The PDK used here is ASAP7 with modified .lib files: the timing, capacitance and power values were changed, while the .lef, .gds and wire RC files are unchanged. All results below are for the modified .lib, and differ from what the original PDK gives.

===== src/rtl/multicycle_control.sv =====
// rtl/multicycle_control.sv - multicycle MIPS main control FSM driving datapath enables, selects and ALUOp
module multicycle_control #(
    parameter int OP_W = 6,
    parameter int ST_W = 4
) (
    input  logic            clk,
    input  logic            reset,
    input  logic [OP_W-1:0] Opcode,
    input  logic [OP_W-1:0] Funct,
    input  logic            Zero,
    input  logic            MemReady,
    output logic            PCWrite,
    output logic            PCWriteCond,
    output logic            IorD,
    output logic            MemRead,
    output logic            MemWrite,
    output logic            IRWrite,
    output logic            MemtoReg,
    output logic            RegDst,
    output logic            RegWrite,
    output logic            ALUSrcA,
    output logic [1:0]      ALUSrcB,
    output logic            ZeroExt,
    output logic [1:0]      PCSource,
    output logic [3:0]      ALUOp,
    output logic            InstrDone,
    output logic            Error,
    output logic [ST_W-1:0] State
);

    typedef enum logic [ST_W-1:0] {
        S_FETCH   = ST_W'(0),
        S_DECODE  = ST_W'(1),
        S_MEMADDR = ST_W'(2),
        S_MEMRD   = ST_W'(3),
        S_MEMWB   = ST_W'(4),
        S_MEMWR   = ST_W'(5),
        S_REX     = ST_W'(6),
        S_RWB     = ST_W'(7),
        S_BEQ     = ST_W'(8),
        S_JMP     = ST_W'(9),
        S_IEX     = ST_W'(10),
        S_IWB     = ST_W'(11),
        S_JR      = ST_W'(12),
        S_ERR     = ST_W'(13)
    } state_t;

    localparam logic [OP_W-1:0] OP_RTYPE = OP_W'('h00);
    localparam logic [OP_W-1:0] OP_J     = OP_W'('h02);
    localparam logic [OP_W-1:0] OP_BEQ   = OP_W'('h04);
    localparam logic [OP_W-1:0] OP_ADDI  = OP_W'('h08);
    localparam logic [OP_W-1:0] OP_SLTI  = OP_W'('h0A);
    localparam logic [OP_W-1:0] OP_ANDI  = OP_W'('h0C);
    localparam logic [OP_W-1:0] OP_ORI   = OP_W'('h0D);
    localparam logic [OP_W-1:0] OP_LUI   = OP_W'('h0F);
    localparam logic [OP_W-1:0] OP_LW    = OP_W'('h23);
    localparam logic [OP_W-1:0] OP_SW    = OP_W'('h2B);
    localparam logic [OP_W-1:0] FN_JR    = OP_W'('h08);

    state_t state_q, state_d;

    // Branch condition is applied in the datapath, so Zero is not consumed here.
    logic unused_zero;
    assign unused_zero = Zero;

    function automatic logic [3:0] imm_aluop(input logic [OP_W-1:0] op);
        case (op)
            OP_ADDI: imm_aluop = 4'd3;
            OP_SLTI: imm_aluop = 4'd4;
            OP_ANDI: imm_aluop = 4'd5;
            OP_ORI:  imm_aluop = 4'd6;
            OP_LUI:  imm_aluop = 4'd7;
            default: imm_aluop = 4'd0;
        endcase
    endfunction

    always_ff @(posedge clk) begin
        if (reset) state_q <= S_FETCH;
        else       state_q <= state_d;
    end

    always_comb begin
        state_d = state_q;
        case (state_q)
            S_FETCH:   if (MemReady) state_d = S_DECODE;
            S_DECODE: begin
                case (Opcode)
                    OP_LW, OP_SW: state_d = S_MEMADDR;
                    OP_RTYPE:     state_d = (Funct == FN_JR) ? S_JR : S_REX;
                    OP_BEQ:       state_d = S_BEQ;
                    OP_J:         state_d = S_JMP;
                    OP_ADDI, OP_SLTI, OP_ANDI, OP_ORI, OP_LUI: state_d = S_IEX;
                    default:      state_d = S_ERR;
                endcase
            end
            S_MEMADDR: state_d = (Opcode == OP_LW) ? S_MEMRD : S_MEMWR;
            S_MEMRD:   if (MemReady) state_d = S_MEMWB;
            S_MEMWR:   if (MemReady) state_d = S_FETCH;
            S_REX:     state_d = S_RWB;
            S_IEX:     state_d = S_IWB;
            S_MEMWB, S_RWB, S_BEQ, S_JMP, S_JR, S_IWB: state_d = S_FETCH;
            S_ERR:     state_d = S_ERR;
            default:   state_d = S_ERR;
        endcase
    end

    always_comb begin
        PCWrite     = 1'b0;
        PCWriteCond = 1'b0;
        IorD        = 1'b0;
        MemRead     = 1'b0;
        MemWrite    = 1'b0;
        IRWrite     = 1'b0;
        MemtoReg    = 1'b0;
        RegDst      = 1'b0;
        RegWrite    = 1'b0;
        ALUSrcA     = 1'b0;
        ALUSrcB     = 2'b00;
        ZeroExt     = 1'b0;
        PCSource    = 2'b00;
        ALUOp       = 4'd0;
        InstrDone   = 1'b0;
        Error       = 1'b0;
        case (state_q)
            S_FETCH: begin
                MemRead = 1'b1;
                ALUSrcB = 2'b01;
                IRWrite = MemReady;
                PCWrite = MemReady;
            end
            S_DECODE:  ALUSrcB = 2'b11;
            S_MEMADDR: begin
                ALUSrcA = 1'b1;
                ALUSrcB = 2'b10;
            end
            S_MEMRD: begin
                MemRead = 1'b1;
                IorD    = 1'b1;
            end
            S_MEMWB: begin
                RegWrite  = 1'b1;
                MemtoReg  = 1'b1;
                InstrDone = 1'b1;
            end
            S_MEMWR: begin
                MemWrite  = 1'b1;
                IorD      = 1'b1;
                InstrDone = MemReady;
            end
            S_REX: begin
                ALUSrcA = 1'b1;
                ALUOp   = 4'd2;
            end
            S_RWB: begin
                RegWrite  = 1'b1;
                RegDst    = 1'b1;
                InstrDone = 1'b1;
            end
            S_BEQ: begin
                ALUSrcA     = 1'b1;
                ALUOp       = 4'd1;
                PCWriteCond = 1'b1;
                PCSource    = 2'b01;
                InstrDone   = 1'b1;
            end
            S_JMP: begin
                PCWrite   = 1'b1;
                PCSource  = 2'b10;
                InstrDone = 1'b1;
            end
            S_JR: begin
                PCWrite   = 1'b1;
                PCSource  = 2'b11;
                InstrDone = 1'b1;
            end
            S_IEX: begin
                ALUSrcA = 1'b1;
                ALUSrcB = 2'b10;
                ALUOp   = imm_aluop(Opcode);
                ZeroExt = (Opcode == OP_ANDI) || (Opcode == OP_ORI);
            end
            // IR is not rewritten until the next fetch, so Opcode still selects the op.
            S_IWB: begin
                RegWrite  = 1'b1;
                InstrDone = 1'b1;
                ALUOp     = imm_aluop(Opcode);
                ZeroExt   = (Opcode == OP_ANDI) || (Opcode == OP_ORI);
            end
            S_ERR:   Error = 1'b1;
            default: Error = 1'b1;
        endcase
        if (reset) begin
            PCWrite     = 1'b0;
            PCWriteCond = 1'b0;
            IorD        = 1'b0;
            MemRead     = 1'b0;
            MemWrite    = 1'b0;
            IRWrite     = 1'b0;
            MemtoReg    = 1'b0;
            RegDst      = 1'b0;
            RegWrite    = 1'b0;
            ALUSrcA     = 1'b0;
            ALUSrcB     = 2'b01;
            ZeroExt     = 1'b0;
            PCSource    = 2'b00;
            ALUOp       = 4'd0;
            InstrDone   = 1'b0;
            Error       = 1'b0;
        end
    end

    assign State = state_q;

endmodule


===== config.mk =====
export PLATFORM = asap7
export DESIGN_NAME = multicycle_control
export DESIGN_NICKNAME = d
export VERILOG_FILES = /design/src/rtl/multicycle_control.sv
export SDC_FILE = /design/constraint.sdc
export NUM_CORES = 1
export LEC_CHECK = 0
export BC_NLDM_LIB_FILES = /design/modified/asap7sc7p5t_AO_RVT_FF_nldm_211120.lib /design/modified/asap7sc7p5t_INVBUF_RVT_FF_nldm_220122.lib /design/modified/asap7sc7p5t_OA_RVT_FF_nldm_211120.lib /design/modified/asap7sc7p5t_SIMPLE_RVT_FF_nldm_211120.lib /design/modified/asap7sc7p5t_SEQ_RVT_FF_nldm_220123.lib
export CELL_PAD_IN_SITES_DETAIL_PLACEMENT = 1
export CELL_PAD_IN_SITES_GLOBAL_PLACEMENT = 1
export CORE_MARGIN = 0.5
export CORE_UTILIZATION = 48
export CORNER = BC
export CTS_CLUSTER_DIAMETER = 5
export DETAILED_ROUTE_END_ITERATION = 8
export DONT_BUFFER_PORTS = 1
export PLACE_DENSITY = 0.84
export SLEW_MARGIN = 20
export SYNTH_ARGS = -nofsm -noshare
export SYNTH_HDL_FRONTEND = slang
export SYNTH_SLANG_ARGS = --single-unit

===== constraint.sdc =====
# times in ps, capacitances in fF
create_clock -name clk -period 677 [get_ports clk]
set_clock_uncertainty 10 [all_clocks]
set_input_delay 203.1 -clock clk [delete_from_list [all_inputs] [get_ports clk]]
set_output_delay 203.1 -clock clk [all_outputs]
set_load 0.5 [all_outputs]

===== asap7_excerpts/config.mk =====
# Excerpt of asap7/config.mk
# The design's config.mk overrides what is set with ?=.
export DONT_USE_CELLS          = *x1p*_ASAP7* *xp*_ASAP7*
export DONT_USE_CELLS          += SDF* ICG*
export IO_PLACER_H             ?= M4
export IO_PLACER_V             ?= M5
export PLACE_DENSITY ?= 0.60
export MIN_ROUTING_LAYER       ?= M2
export MIN_CLK_ROUTING_LAYER   ?= M4
export MAX_ROUTING_LAYER       ?= M7

===== asap7_excerpts/tech.lef =====
# Excerpt of asap7/lef/asap7_tech_1x_201209.lef
LAYER M1
  TYPE ROUTING ;
  DIRECTION VERTICAL ;
  PITCH 0.036 ;
  WIDTH 0.018 ;
END M1
LAYER M2
  TYPE ROUTING ;
  DIRECTION HORIZONTAL ;
  WIDTH 0.018 ;
  PITCH 0.045 0.036 ;
END M2
LAYER M3
  TYPE ROUTING ;
  DIRECTION VERTICAL ;
  PITCH 0.036 ;
  WIDTH 0.018 ;
END M3
LAYER M4
  TYPE ROUTING ;
  DIRECTION HORIZONTAL ;
  PITCH 0.048 ;
  WIDTH 0.024 ;
END M4
LAYER M5
  TYPE ROUTING ;
  DIRECTION VERTICAL ;
  PITCH 0.048 ;
  WIDTH 0.024 ;
END M5
LAYER M6
  TYPE ROUTING ;
  DIRECTION HORIZONTAL ;
  PITCH 0.064 ;
  WIDTH 0.032 ;
END M6
LAYER M7
  TYPE ROUTING ;
  DIRECTION VERTICAL ;
  PITCH 0.064 ;
  WIDTH 0.032 ;
  TYPE ROUTING ;
  DIRECTION VERTICAL ;
END M7
# Excerpt of asap7/lef/asap7sc7p5t_28_R_1x_220121a.lef
SITE asap7sc7p5t
  CLASS CORE ;
  SIZE 0.054 BY 0.270 ;
END asap7sc7p5t

===== asap7_excerpts/setRC.tcl =====
# Excerpt of asap7/setRC.tcl
# kohm/um and fF/um, for estimates until the routed wires are extracted.
set_layer_rc -layer M2 -resistance 4.62311E-02 -capacitance 1.84542E-01
set_layer_rc -layer M3 -resistance 3.63251E-02 -capacitance 1.53955E-01
set_layer_rc -layer M4 -resistance 2.03083E-02 -capacitance 1.89434E-01
set_layer_rc -layer M5 -resistance 1.93005E-02 -capacitance 1.71593E-01
set_layer_rc -layer M6 -resistance 1.18619E-02 -capacitance 1.76146E-01
set_layer_rc -layer M7 -resistance 1.25311E-02 -capacitance 1.47030E-01
set_wire_rc -signal -resistance 3.23151E-02 -capacitance 1.73323E-01
set_wire_rc -clock -resistance 5.13971E-02 -capacitance 1.44549E-01

===== asap7_excerpts/modified/cells.lib =====
/* Modified .lib (not the original ASAP7 values) */
/* An excerpt, not the whole library; the values are the modified ones that the flow read. It holds,
   for a selection of cell families, the type with the most total area after synthesis (run 1). It
   also covers part of the worst setup path after layout (run 1). Delay tables are given for some
   arcs of that path, cut to the rows and columns near its slews and loads. Further tables are
   examples, with their first few index points only. Units and nominal conditions, the same in each
   file, are given once. Other cells, attributes and tables are omitted. */
/* /design/modified/asap7sc7p5t_AO_RVT_FF_nldm_211120.lib (modified) */
library (asap7sc7p5t_AO_RVT_FF_nldm_211120) {
  delay_model : table_lookup;
  capacitive_load_unit (1,ff);
  leakage_power_unit : "1pW";
  time_unit : "1ps";
  voltage_unit : "1V";
  nom_voltage : 0.77;
  lu_table_template (delay_template_7x7_x1) {
    variable_1 : input_net_transition;
    variable_2 : total_output_net_capacitance;
  }
  cell (AO21x1_ASAP7_75t_R) {
    area : 0.08748;
    leakage_power () {
      value : 158.289;
    }
    pin (Y) {
      direction : output;
      function : "(A1 * A2) + (B)";
      max_capacitance : 46.08;
      timing () {
        related_pin : "A1";
        timing_sense : positive_unate;
        timing_type : combinational;
        cell_rise (delay_template_7x7_x1) {
          index_1 ("5, 10, 20");
          index_2 ("0.72, 1.44, 2.88");
          values ( \
            "16.2433, 19.2398, 24.607", \
            "17.3998, 20.4013, 25.7614", \
            "19.3148, 22.3711, 27.7882" \
          );
        }
      }
    }
    pin (A1) {
      direction : input;
      capacitance : 0.632408;
    }
    pin (A2) {
      direction : input;
      capacitance : 0.646856;
    }
    pin (B) {
      direction : input;
      capacitance : 0.647152;
    }
  }
}
/* /design/modified/asap7sc7p5t_INVBUF_RVT_FF_nldm_220122.lib (modified) */
library (asap7sc7p5t_INVBUF_RVT_FF_nldm_211120) {
  lu_table_template (delay_template_7x7_x1) {
    variable_1 : input_net_transition;
    variable_2 : total_output_net_capacitance;
  }
  cell (BUFx6f_ASAP7_75t_R) {
    area : 0.1458;
    leakage_power () {
      value : 485.33;
    }
    pin (Y) {
      direction : output;
      function : "A";
      max_capacitance : 184.32;
      timing () {
        related_pin : "A";
        timing_sense : positive_unate;
        timing_type : combinational;
        cell_rise (delay_template_7x7_x1) {
          index_1 ("5, 10");
          index_2 ("2.88, 5.76, 11.52");
          values ( \
            "21.353, 24.5976, 30.2082", \
            "24.3624, 27.5905, 33.1524" \
          );
        }
      }
    }
    pin (A) {
      direction : input;
      capacitance : 1.17318;
    }
  }
  cell (INVx1_ASAP7_75t_R) {
    area : 0.04374;
    leakage_power () {
      value : 81.5405;
    }
    pin (Y) {
      direction : output;
      function : "!A";
      max_capacitance : 46.08;
      timing () {
        related_pin : "A";
        timing_sense : negative_unate;
        timing_type : combinational;
        cell_rise (delay_template_7x7_x1) {
          index_1 ("5, 10, 20");
          index_2 ("2.88, 5.76, 11.52");
          values ( \
            "13.2357, 22.3835, 40.6693", \
            "15.2317, 24.4272, 42.6761", \
            "19.4499, 28.6503, 46.8412" \
          );
        }
      }
    }
    pin (A) {
      direction : input;
      capacitance : 0.704227;
    }
  }
}
/* /design/modified/asap7sc7p5t_OA_RVT_FF_nldm_211120.lib (modified) */
library (asap7sc7p5t_OA_RVT_FF_nldm_211120) {
  lu_table_template (delay_template_7x7_x1) {
    variable_1 : input_net_transition;
    variable_2 : total_output_net_capacitance;
  }
  power_lut_template (power_template_7x7_x1) {
    variable_1 : input_transition_time;
    variable_2 : total_output_net_capacitance;
  }
  cell (OA21x2_ASAP7_75t_R) {
    area : 0.10206;
    leakage_power () {
      value : 166.934;
    }
    pin (Y) {
      direction : output;
      function : "(A1 * B) + (A2 * B)";
      max_capacitance : 92.16;
      timing () {
        related_pin : "A1";
        timing_sense : positive_unate;
        timing_type : combinational;
        cell_rise (delay_template_7x7_x1) {
          index_1 ("5, 10, 20");
          index_2 ("1.44, 2.88, 5.76");
          values ( \
            "28.2464, 32.8166, 40.645", \
            "30.8857, 35.457, 43.2793", \
            "35.9461, 40.4703, 48.2767" \
          );
        }
      }
      internal_power () {
        related_pin : "B";
        when : "(!A1 * A2)";
        rise_power (power_template_7x7_x1) {
          index_1 ("5, 10, 20");
          index_2 ("1.44, 2.88");
          values ( \
            "0.232155, 0.242899", \
            "0.225847, 0.235877", \
            "0.220761, 0.227939" \
          );
        }
      }
    }
    pin (A1) {
      direction : input;
      capacitance : 0.500869;
    }
    pin (A2) {
      direction : input;
      capacitance : 0.525277;
    }
    pin (B) {
      direction : input;
      capacitance : 0.51542;
    }
  }
}
/* /design/modified/asap7sc7p5t_SIMPLE_RVT_FF_nldm_211120.lib (modified) */
library (asap7sc7p5t_SIMPLE_RVT_FF_nldm_250407) {
  lu_table_template (delay_template_7x7) {
    variable_1 : input_net_transition;
    variable_2 : total_output_net_capacitance;
  }
  power_lut_template (power_template_7x7) {
    variable_1 : input_transition_time;
    variable_2 : total_output_net_capacitance;
  }
  cell (AND2x2_ASAP7_75t_R) {
    area : 0.08748;
    pin (Y) {
      direction : output;
      function : "(A * B)";
      max_capacitance : 92.16;
      timing () {
        related_pin : "B";
        timing_sense : positive_unate;
        timing_type : combinational;
        cell_rise (delay_template_7x7) {
          index_1 ("20, 40");
          index_2 ("1.44, 2.88, 5.76");
          values ( \
            "37.7215, 42.7699, 51.5609", \
            "44.844, 49.9944, 58.8876" \
          );
        }
      }
    }
    pin (A) {
      direction : input;
      capacitance : 0.667322;
    }
    pin (B) {
      direction : input;
      capacitance : 0.680873;
    }
  }
  cell (AND3x1_ASAP7_75t_R) {
    area : 0.08748;
    cell_leakage_power : 163.14;
    leakage_power () {
      value : 163.14;
    }
    pin (Y) {
      direction : output;
      function : "(A * B * C)";
      max_capacitance : 46.08;
      internal_power () {
        related_pin : "C";
        rise_power (power_template_7x7) {
          index_1 ("5, 10");
          index_2 ("0.72, 1.44");
          values ( \
            "0.217275, 0.223175", \
            "0.210868, 0.216705" \
          );
        }
      }
    }
    pin (A) {
      direction : input;
      capacitance : 0.77092;
    }
    pin (B) {
      direction : input;
      capacitance : 0.722687;
    }
    pin (C) {
      direction : input;
      capacitance : 0.761592;
    }
  }
  cell (AND4x2_ASAP7_75t_R) {
    area : 0.11664;
    pin (Y) {
      direction : output;
      function : "(A * B * C * D)";
      max_capacitance : 92.16;
      timing () {
        related_pin : "C";
        timing_sense : positive_unate;
        timing_type : combinational;
        cell_rise (delay_template_7x7) {
          index_1 ("20, 40, 80");
          index_2 ("1.44, 2.88");
          values ( \
            "56.9888, 63.592", \
            "62.1794, 68.9198", \
            "70.5392, 77.3771" \
          );
        }
      }
    }
    pin (A) {
      direction : input;
      capacitance : 0.775081;
    }
    pin (B) {
      direction : input;
      capacitance : 0.724098;
    }
    pin (C) {
      direction : input;
      capacitance : 0.721413;
    }
    pin (D) {
      direction : input;
      capacitance : 0.742336;
    }
  }
  cell (NAND2x1_ASAP7_75t_R) {
    area : 0.08748;
    cell_leakage_power : 113.916;
    leakage_power () {
      value : 113.916;
    }
    pin (Y) {
      direction : output;
      function : "(!A) + (!B)";
      max_capacitance : 46.08;
      timing () {
        related_pin : "A";
        timing_sense : negative_unate;
        timing_type : combinational;
        cell_rise (delay_template_7x7) {
          index_1 ("5, 10, 20");
          index_2 ("0.72, 1.44");
          values ( \
            "9.22838, 11.6111", \
            "11.1788, 13.5758", \
            "14.6302, 17.4822" \
          );
        }
      }
    }
    pin (A) {
      direction : input;
      capacitance : 1.04661;
    }
    pin (B) {
      direction : input;
      capacitance : 1.04813;
    }
  }
  cell (NOR2x1_ASAP7_75t_R) {
    area : 0.08748;
    cell_leakage_power : 82.5712;
    leakage_power () {
      value : 82.5712;
    }
    pin (Y) {
      direction : output;
      function : "(!A * !B)";
      max_capacitance : 46.08;
      timing () {
        related_pin : "A";
        timing_sense : negative_unate;
        timing_type : combinational;
        cell_rise (delay_template_7x7) {
          index_1 ("5, 10");
          index_2 ("0.72, 1.44");
          values ( \
            "11.0517, 14.1287", \
            "13.0369, 16.2121" \
          );
        }
      }
    }
    pin (A) {
      direction : input;
      capacitance : 1.07855;
    }
    pin (B) {
      direction : input;
      capacitance : 1.09315;
    }
  }
  cell (OR4x1_ASAP7_75t_R) {
    area : 0.10206;
    cell_leakage_power : 139.312;
    leakage_power () {
      value : 139.312;
    }
    pin (Y) {
      direction : output;
      function : "(A) + (B) + (C) + (D)";
      max_capacitance : 46.08;
      timing () {
        related_pin : "B";
        timing_sense : positive_unate;
        timing_type : combinational;
        cell_rise (delay_template_7x7) {
          index_1 ("10, 20, 40");
          index_2 ("0.72, 1.44");
          values ( \
            "19.3162, 22.6526", \
            "22.8339, 26.2166", \
            "27.3189, 30.7315" \
          );
        }
      }
    }
    pin (A) {
      direction : input;
      capacitance : 0.525544;
    }
    pin (B) {
      direction : input;
      capacitance : 0.490916;
    }
    pin (C) {
      direction : input;
      capacitance : 0.489867;
    }
    pin (D) {
      direction : input;
      capacitance : 0.504354;
    }
  }
  cell (TIELOx1_ASAP7_75t_R) {
    area : 0.04374;
    cell_leakage_power : 3.18297;
    leakage_power () {
      value : 3.18297;
    }
    pin (L) {
      direction : output;
      function : "0";
    }
  }
  cell (XNOR2x2_ASAP7_75t_R) {
    area : 0.16038;
    cell_leakage_power : 304.099;
    leakage_power () {
      value : 304.099;
    }
    pin (Y) {
      direction : output;
      function : "(A * B) + (!A * !B)";
      max_capacitance : 92.16;
      timing () {
        related_pin : "A";
        timing_sense : non_unate;
        timing_type : combinational;
        cell_rise (delay_template_7x7) {
          index_1 ("5, 10, 20");
          index_2 ("1.44, 2.88");
          values ( \
            "23.2235, 25.763", \
            "24.5176, 27.0631", \
            "26.7824, 29.3247" \
          );
        }
      }
    }
    pin (A) {
      direction : input;
      capacitance : 0.984838;
    }
    pin (B) {
      direction : input;
      capacitance : 0.923049;
    }
  }
}
/* /design/modified/asap7sc7p5t_SEQ_RVT_FF_nldm_220123.lib (modified) */
library (asap7sc7p5t_SEQ_RVT_FF_nldm_220123) {
  lu_table_template (delay_template_7x7) {
    variable_1 : input_net_transition;
    variable_2 : total_output_net_capacitance;
  }
  power_lut_template (passive_power_template_7x1) {
    variable_1 : input_transition_time;
  }
  cell (DFFHQNx1_ASAP7_75t_R) {
    area : 0.2916;
    leakage_power () {
      value : 241.117;
    }
    pin (QN) {
      direction : output;
      function : "IQN";
      max_capacitance : 46.08;
      timing () {
        related_pin : "CLK";
        timing_sense : non_unate;
        timing_type : rising_edge;
        cell_rise (delay_template_7x7) {
          index_1 ("5, 10");
          index_2 ("0.72, 1.44");
          values ( \
            "44.5565, 48.9538", \
            "46.6327, 50.9775" \
          );
        }
      }
    }
    pin (CLK) {
      direction : input;
      capacitance : 0.595091;
      internal_power () {
        when : "(!D * !QN)";
        fall_power (passive_power_template_7x1) {
          index_1 ("5, 10");
          values ( \
            "0.70074, 0.695084" \
          );
        }
      }
    }
    pin (D) {
      direction : input;
      capacitance : 0.708339;
    }
    ff (IQN,IQNN) {
      clocked_on : "CLK";
      next_state : "!D";
    }
  }
}

(results with the modified .lib)
# [The excerpt's cells in the synthesized netlist (run 1)]
[synth_cell_usage] lib_cell="AND3x1" n=14 area_um2=1.225
[synth_cell_usage] lib_cell="DFFHQNx1" n=4 area_um2=1.166
[synth_cell_usage] lib_cell="OA21x2" n=9 area_um2=0.919
[synth_cell_usage] lib_cell="BUFx6f" n=5 area_um2=0.729
[synth_cell_usage] lib_cell="AND2x2" n=7 area_um2=0.612
[synth_cell_usage] lib_cell="OR4x1" n=6 area_um2=0.612
[synth_cell_usage] lib_cell="AO21x1" n=6 area_um2=0.525
[synth_cell_usage] lib_cell="INVx1" n=12 area_um2=0.525
[synth_cell_usage] lib_cell="NOR2x1" n=6 area_um2=0.525
[synth_cell_usage] lib_cell="NAND2x1" n=5 area_um2=0.437
[synth_cell_usage] lib_cell="XNOR2x2" n=2 area_um2=0.321
[synth_cell_usage] lib_cell="AND4x2" n=2 area_um2=0.233
[synth_cell_usage] lib_cell="TIELOx1" n=1 area_um2=0.044
[synth_cell_usage] lib_cell="other types (18)" n=50 area_um2=5.453
[synth_cell_usage] lib_cell="total" n=129 area_um2=13.326

# [Cell delays on the worst setup path of the routed design (run 1)]
# Loads are pin plus wire capacitance. Wire resistance can move a delay away from a plain table lookup.
[layout_path_start] kind="input port to output port" port_arrival_ps=203.1
[layout_arcs] lib_cell="INVx1" pins="A -> Y" edges="fall -> rise" input_wire_delay_ps=0.3 input_transition_ps=1.0 load_cap_fF=8.10 cell_delay_ps=27.0
[layout_arcs] lib_cell="AND4x2" pins="C -> Y" edges="rise -> rise" input_wire_delay_ps=2.0 input_transition_ps=64.1 load_cap_fF=1.33 cell_delay_ps=66.7
[layout_arcs] lib_cell="AND2x2" pins="B -> Y" edges="rise -> rise" input_wire_delay_ps=0.1 input_transition_ps=26.6 load_cap_fF=0.67 cell_delay_ps=37.3
[layout_arcs] lib_cell="OR4x1" pins="B -> Y" edges="rise -> rise" input_wire_delay_ps=0.1 input_transition_ps=13.3 load_cap_fF=0.67 cell_delay_ps=20.2
[layout_path_end] arrival_time_ps=356.8 required_time_ps=463.9 path_slack_ps=107.1

(results with the modified .lib)
==> results by group, run 1 <==
Status
  • Outcome: complete, no violations

Synth
  • Mapped Area: 13.3 um2
  • Mapped Nets: 145
  • Syn avg cell area: 0.103 um2
  • Sequential-to-total area share from yosys stat: 8.75%
  • Cell variety after synth: 31
  • Ys async rst share: 0%
  • Synth Warn #: 1
  • FF+latch count, synth: 4
  • Top FF cell, synth: DFFHQNx1
  • Cell count after synthesis: 129

Pwr
  • Clk pwr share: 7.0%
  • Sequential share of power: 30.2%
  • Comb pwr share: 62.8%
  • Pint: 0.0000487 W
  • Psw: 0.0000562 W
  • Net switching fraction of the power: 53.6%
  • Maximum vdd drop: 2.47 mV
  • Leak: 16.3 nW
  • Power Dens Cells: 8060 mW/mm2

Global routing
  • Global route total overflow: 0
  • First-pass GRT wire length: 445 um
  • Vias in the first global route: 1,062
  • Largest net degree at the start of global routing: 18
  • GRT Resource Usage Total: 9.26%

Floorplan
  • Initial core utilization: 50.1%
  • # IOs: 41
  • Die area: 39.3 um2
  • Die width: 6.27 um
  • Core Region: 26.6 um2
  • # rows: 19
  • Die height: 6.27 um

Routing
  • Drt initial violations: 58
  • DR pass1 iterations: 2
  • Drt wl/cell: 1.86 um
  • Wl on M2: 103 um
  • M3 WL: 138 um
  • Routed M4 length: 34 um
  • ANT nets after route: 0
  • Top layer in use: M5
  • Via density: 7.26
  • Drt total wl: 286 um
  • Drt drc: 0
  • Vias: 1,118

Critical path
  • CP Max Fanout: 10
  • Bufs and invs on worst path: 1
  • Top cell family by delay on the critical path: simple AND/OR/NAND/NOR gates
  • Worst EP required: 464 ps
  • Crit path DAT: 357 ps
  • Crit. End Element: primary output
  • CP max-delay cell: AND4x2
  • Kind of critical path: primary input to primary output
  • CP Launch Type: primary input
  • Worst path cell trace: INVx1, AND4x2, AND2x2, OR4x1
  • Crit path largest cell delay: 67 ps

Final layout
  • Most common cell after layout, fill and taps aside: AND3x1
  • Antenna fix cells: 0
  • Largest register FFs: 4
  • Final Non-Filler Cells: 154
  • Post-route cell area: 13.0 um2
  • Final net count: 134
  • Fill count: 215
  • Most frequent cells in the layout: AND3x1, INVx1, OA21x2
  • Area delta synth->final: -2.30%
  • Layout cell share with drive strength beyond 1: 32.8%

Min path
  • Path category of the worst min-delay check: flip-flop to flip-flop

Place
  • Final HPWL DP: 222 um
  • Placement Cell Area: 12.8 um2
  • Dpl cells: 151
  • IO Port Bufs: 0
  • Gp weighted congestion: 0.483

CTS
  • CTS Buf Count: 3
  • Clock sinks: 4
  • H-tree depth: 1
  • # hold bufs at CTS: 0
  • Root buffer cell: BUFx2
  • CTS tree: done
  • Worst-Skew Late Latency: 51 ps
  • Setup Buffers After CTS: 0
  • Clk slew on worst S/H paths: 14 ps
  • Post_cts resized: 0
  • Clock Path Buffers: 2

STA
  • Fmax achieved: 1.75 GHz
  • # setup viols final: 0
  • Fin. Hold Viols: 0
  • Final Max Tran Viols: 0
  • Final period utilization: 84.2%
  • Min cycle time layout: 570 ps
  • Slew margin rel.: 58.0%
  • Setup TNS: 0 ps
  • Slew @ Worst Pin: 135 ps
  • RSZ-0062 raised after global routing: no

Job
  • Total of max-cap violations: 0
[routing by layer]
metal / GRT usage, % / up-vias
M6: 0 / 0
M7: 0 / -
M3: 19.1 / 63
M5: 2.36 / 0
M2: 20.1 / 605
M4: 3.56 / 18
M1: - / 432
[power groups by stage]
stage          combinational, W  sequential (W)    clock, W
3_3_place_gp          0.0000642       0.0000314           0
2_1_floorplan         0.0000800       0.0000188           0
4_1_cts               0.0000656       0.0000314  0.00000755
6_report              0.0000659       0.0000317  0.00000735
5_1_grt               0.0000689       0.0000324  0.00000815
3_5_place_dp          0.0000653       0.0000319           0
[through the flow]
step	hold WS (ps)	worst slack (ps)	total power [W]	util (%)
floorplan	85.3	76.0	0.0000988	-
global placement	92.1	109	0.0000956	48.1
detailed placement	93.9	107	0.0000972	48.1
CTS	94.6	107	0.000105	49.0
global route	98.1	100	0.000110	49.0
finish	96.3	107	0.000105	49.0
[worst register-to-register path, stage delays in order (launching register included)]
cell	delay, ps
DFFHQNx1	92
INVx1	74
AND3x1	60
OA211x2	55
OR3x1	29
AND4x2	53
[final cells by class]
type                    count  area, um2  share of cell area [%]
inverters                  13      0.583                    4.48
tie cells                   1     0.0437                   0.336
clock buffers               3      0.219                    1.68
multi-input cells          95       9.90                    76.0
well taps                  38       1.11                    8.51
flip-flops and latches      4       1.17                    8.96
[cell usage after synthesis, drive strengths merged, types with 3 or more instances]
| master | instances | share of area [%] |
|---|---|---|
| NAND2 | 5 | 3.3 |
| AND3 | 14 | 9.2 |
| OR3 | 7 | 4.7 |
| AND4 | 5 | 4.0 |
| BUF | 16 | 12 |
| INV | 13 | 4.4 |
| OA211 | 6 | 5.3 |
| DFFHQN | 4 | 8.8 |
| NOR2 | 6 | 3.9 |
| OR2 | 4 | 2.6 |
| OA21 | 9 | 6.9 |
| AND2 | 7 | 4.6 |
| OR4 | 8 | 6.3 |
| AO21 | 6 | 3.9 |
| AOI21 | 3 | 2.6 |
[kinds of logic after synthesis]
kind of cell,Yosys count,synth area share (%)
AO/OA/AOI/OAI,29,24.8
XOR/XNOR,3,3.61
buffers and inverters,29,16.6
flip-flops,4,8.75
other,1,0.328
AND/OR/NAND/NOR,63,45.8
[worst paths after layout]
| check | from | to | slack (ps) | cells past startpoint |
|---|---|---|---|---|
| worst max-delay path | reset | InstrDone | 107 | 4 |
| worst min register to register | State[3] | State[3] | 96 | 2 |
| worst max register to register | State[1] | State[1] | 290 | 5 |
| worst min-delay path | State[3] | State[3] | 96 | 2 |
Note: power is estimated with default switching activity, not from simulation.
==> run 2: changes to the inputs <==
CORE_UTILIZATION = 41   (was 48)
PLACE_DENSITY = 0.76   (was 0.84)
clock period = 510 ps   (was 677 ps; I/O delays follow)
(results with the modified .lib)
==> run 2 against run 1 <==
Global-route usage decreased by 0.72 points. Die area up 14%. Sequential power up 14%. Clock-buffer cell count unchanged. Worst hold slack worse by 15 ps. Largest power group unchanged.
==> results by group, run 2 (synthesis gave the netlist of run 1 again) <==
Place
  • Placement Cell Area: 13.2 um2
  • Gp weighted congestion: 0.505
  • DP Worst Slack: 51.2 ps
  • Final HPWL DP: 238 um
  • IO Port Bufs: 0

CTS
  • Clk slew on worst S/H paths: 16 ps
  • Post_cts resized: 0
  • CTS tree: done
  • Worst-Skew Late Latency: 52 ps
  • Clock Path Buffers: 2
  • Clock sinks: 4
  • CTS Buf Count: 3
  • H-tree depth: 1
  • Setup Buffers After CTS: 0
  • Root buffer cell: BUFx2
  • # hold bufs at CTS: 0

Routing
  • DR pass1 iterations: 3
  • Via density: 7.22
  • Drt drc: 0
  • Drt total wl: 304 um
  • Vias: 1,155
  • ANT nets after route: 0
  • Drt initial violations: 55
  • Drt wl/cell: 1.90 um

Floorplan
  • # IOs: 41
  • Die area: 44.9 um2
  • Die width: 6.70 um
  • # rows: 20
  • Initial core utilization: 43.9%
  • Die height: 6.70 um
  • Core Region: 30.3 um2

STA
  • Slew @ Worst Pin: 122 ps
  • RSZ-0062 raised after global routing: no
  • Fin. Hold Viols: 0
  • Final period utilization: 97.3%
  • Final Max Tran Viols: 0
  • Setup TNS: 0 ps
  • Slew margin rel.: 62.0%
  • Hold slack: 81.0 ps
  • Min cycle time layout: 496 ps
  • # setup viols final: 0
  • Fmax achieved: 2.01 GHz
  • Worst setup margin: 13.6 ps

Critical path
  • CP Max Fanout: 15
  • CP max-delay cell: DFFHQNx1
  • Top cell family by delay on the critical path: simple AND/OR/NAND/NOR gates
  • Bufs and invs on worst path: 0
  • CP Launch Type: flip-flop
  • Crit path largest cell delay: 100 ps
  • Stages on worst setup path: 4
  • Crit. End Element: primary output
  • Crit path DAT: 333 ps
  • Kind of critical path: flip-flop to primary output
  • Worst EP required: 347 ps
  • Worst reg-to-reg path cell count: 6
  • Worst path cell trace: NOR2x1, AND4x2, AND2x2, OR4x1

Final layout
  • Final net count: 138
  • Largest register FFs: 4
  • Most common cell after layout, fill and taps aside: AND3x1
  • Fill count: 224
  • Antenna fix cells: 0
  • Multi-input logic area: 9.90 um2
  • FF/Latch Area: 1.17 um2
  • Most frequent cells in the layout: AND3x1, INVx1, OA21x2
  • Post-route cell area: 13.4 um2
  • Area delta synth->final: 0.767%
  • Layout cell share with drive strength beyond 1: 35.0%
  • Final core utilization: 44.3%

Pwr
  • Power Dens Cells: 10,600 mW/mm2
  • Clk pwr share: 7.1%
  • Pint: 0.0000664 W
  • Net switching fraction of the power: 53.4%
  • Comb pwr share: 67.6%
  • Leak: 17.1 nW
  • Psw: 0.0000761 W
  • Maximum vdd drop: 4.67 mV
  • Sequential share of power: 25.2%

Global routing
  • Global route total overflow: 0
  • Largest net degree at the start of global routing: 16
  • First-pass GRT wire length: 483 um
  • Vias in the first global route: 1,092
  • GRT Resource Usage Total: 8.54%

Min path
  • Path category of the worst min-delay check: primary input to flip-flop
  • Hold depth: 1

Status
  • Outcome: complete, no violations

Job
  • Total of max-cap violations: 0
## run 2: cell count changes in the layout (fill, tap and decap cells not counted)
cell / previous run / this run
BUFx3: 0 / 4
## run 2: worst paths after layout
path	from	end	slack, ps
worst max-delay path	State[2]	InstrDone	14
worst min-delay path	reset	State[3]	81
worst max register to register	State[0]	State[1]	136
worst min register to register	State[3]	State[0]	102
## run 2: per-layer routing
metal	routed length, um	share of wire (%)	track usage [%]	vias to the layer above
M1	-	-	-	440
M7	0	0	0	-
M5	6	2.0	0.899	0
M3	147	48	17.2	78
M2	106	35	18.8	625
M4	44	14	4.86	12
M6	0	0	0	0
## run 2: stage by stage
stage / cells / total power [W]
CTS: 160 / 0.000142
detailed placement: 157 / 0.000133
global route: 160 / 0.000149
finish: 160 / 0.000143
floorplan: 129 / 0.000131
global placement: 157 / 0.000131
## run 2: power by group through the flow
stage | Clock, W | Sequential [W] | Combinational [W]
after global placement | 0 | 0.0000360 | 0.0000949
after global routing | 0.0000107 | 0.0000369 | 0.000101
after CTS | 0.0000100 | 0.0000360 | 0.0000964
after detailed placement | 0 | 0.0000363 | 0.0000962
final | 0.0000102 | 0.0000360 | 0.0000964
after floorplan | 0 | 0.0000250 | 0.000106
## run 2: layout make-up
class,instances,share of cell area [%]
flip-flops and latches,4,8.69
multi-input cells,95,73.7
inverters,13,4.34
tie cells,1,0.326
clock buffers,3,1.63
well taps,40,8.69
repair buffers,4,2.61
==> run 3: changes to the inputs <==
CORE_UTILIZATION = 30   (was 41)
PLACE_DENSITY = 0.59   (was 0.76)
(results with the modified .lib)
==> run 3 against run 2 <==
Critical path depth did not move. Worst setup slack improved by 17 ps. Non-clock buffer count did not move. Fmax rose by 3.6%. Flip-flop and latch count did not move. Clock power barely moved. Global-route usage fell by 1.8 points. Via count fell by 1.1%. Register-to-register slack got worse by 16 ps. Combinational power rose by 5%. Highest routed layer unchanged.
==> results by group, run 3 (synthesis gave the netlist of run 1 again) <==
Global routing
  • First-pass GRT wire length: 507 um
  • GRT Resource Usage Total: 6.76%
  • Largest net degree at the start of global routing: 15
  • Global route total overflow: 0
  • Vias in the first global route: 1,134

Routing
  • Drt drc: 0
  • Drt total wl: 314 um
  • Routed M4 length: 29 um
  • Via density: 6.80
  • M3 WL: 144 um
  • ANT nets after route: 0
  • Drt wl/cell: 1.87 um
  • Vias: 1,142
  • Wl on M2: 127 um
  • Drt initial violations: 41
  • DR pass1 iterations: 4

Job
  • Total of max-cap violations: 0

CTS
  • Clock sinks: 4
  • Post_cts resized: 0
  • CTS Buf Count: 3
  • Root buffer cell: BUFx2
  • Clk slew on worst S/H paths: 16 ps
  • Worst-Skew Late Latency: 52 ps
  • H-tree depth: 1
  • Setup Buffers After CTS: 0
  • # hold bufs at CTS: 0
  • Clock Path Buffers: 2
  • CTS tree: done

Final layout
  • Area delta synth->final: 2.52%
  • Final net count: 138
  • Most common cell after layout, fill and taps aside: AND3x1
  • Largest register FFs: 4
  • Most frequent cells in the layout: AND3x1, INVx1, OA21x2
  • Antenna fix cells: 0
  • Final core utilization: 32.0%
  • Layout cell share with drive strength beyond 1: 35.0%

STA
  • Slew margin rel.: 65.7%
  • Slew @ Worst Pin: 110 ps
  • Final Max Tran Viols: 0
  • # setup viols final: 0
  • Min cycle time layout: 479 ps
  • Final period utilization: 93.9%
  • Hold slack: 82.8 ps
  • RSZ-0062 raised after global routing: no
  • Fmax achieved: 2.09 GHz
  • Setup TNS: 0 ps
  • Fin. Hold Viols: 0

Critical path
  • Worst path cell trace: INVx1, BUFx3, AND3x1, OA21x2
  • CP Launch Type: flip-flop
  • Kind of critical path: flip-flop to primary output
  • CP Max Fanout: 14
  • Crit path DAT: 316 ps
  • Stages on worst setup path: 4
  • Top cell family by delay on the critical path: flip-flops
  • Bufs and invs on worst path: 2
  • Worst EP required: 347 ps
  • Crit. End Element: primary output
  • Crit path largest cell delay: 92 ps
  • CP max-delay cell: DFFHQNx1
  • Worst reg-to-reg path cell count: 6

Floorplan
  • Die height: 7.66 um
  • Initial core utilization: 31.2%
  • # IOs: 41
  • Die area: 58.7 um2
  • # rows: 24
  • Die width: 7.66 um
  • Core Region: 42.7 um2

Place
  • Final HPWL DP: 249 um
  • IO Port Bufs: 0
  • Gp weighted congestion: 0.492

Status
  • Outcome: complete, no violations

Pwr
  • Power Dens Cells: 10,500 mW/mm2
  • Maximum vdd drop: 1.22 mV
  • Leak: 17.1 nW

Min path
  • Hold depth: 1
  • Path category of the worst min-delay check: primary input to flip-flop
run 3: cell counts in the layout (fill, tap and decap cells not counted):
Identical to the previous run, type by type.
run 3: worst reg2reg max path, stage by stage (launching register included):
cell	delay [ps]
DFFHQNx1	92
INVx1	41
BUFx3	52
AND3x1	47
OA211x2	53
OR3x1	29
AND4x2	52
run 3: power breakdown:
group	total, W	switching, W	internal (W)	leakage (nW)
clock	0.0000104	0.00000522	0.00000514	0.243
sequential	0.0000315	0.0000119	0.0000196	1.03
combinational	0.000101	0.0000589	0.0000420	15.8
run 3: final cells by class:
class	count	area (um2)
clock buffers	3	0.219
fillers	272	29.0
inverters	13	0.583
multi-input cells	95	9.90
flip-flops and latches	4	1.17
well taps	48	1.40
tie cells	1	0.0437
repair buffers	4	0.350
run 3: worst paths after layout:
kind,from,slack (ps),end
setup / recovery,State[1],31,ALUSrcB[1]
hold / removal,reset,83,State[3]
setup reg to reg,State[1],120,State[1]
hold reg to reg,State[1],99,State[1]
run 3: per-layer routing:
layer	track usage, %	share of wire [%]	vias up
M1	-	-	440
M2	13.9	40	623
M7	0	0	-
M5	2.87	4.1	0
M4	2.08	9.2	14
M6	0	0	0
M3	13.8	46	65
run 3: through the flow:
stage | std cells | power (W) | area (um2) | setup WS [ps]
after floorplan | 129 | 0.000131 | 13.3 | 9.19
after global placement | 165 | 0.000133 | 13.4 | 40.1
after detailed placement | 165 | 0.000133 | 13.4 | 38.6
after CTS | 168 | 0.000143 | 13.7 | 29.8
after global routing | 168 | 0.000149 | 13.7 | 20.3
final | 168 | 0.000143 | 13.7 | 31.0
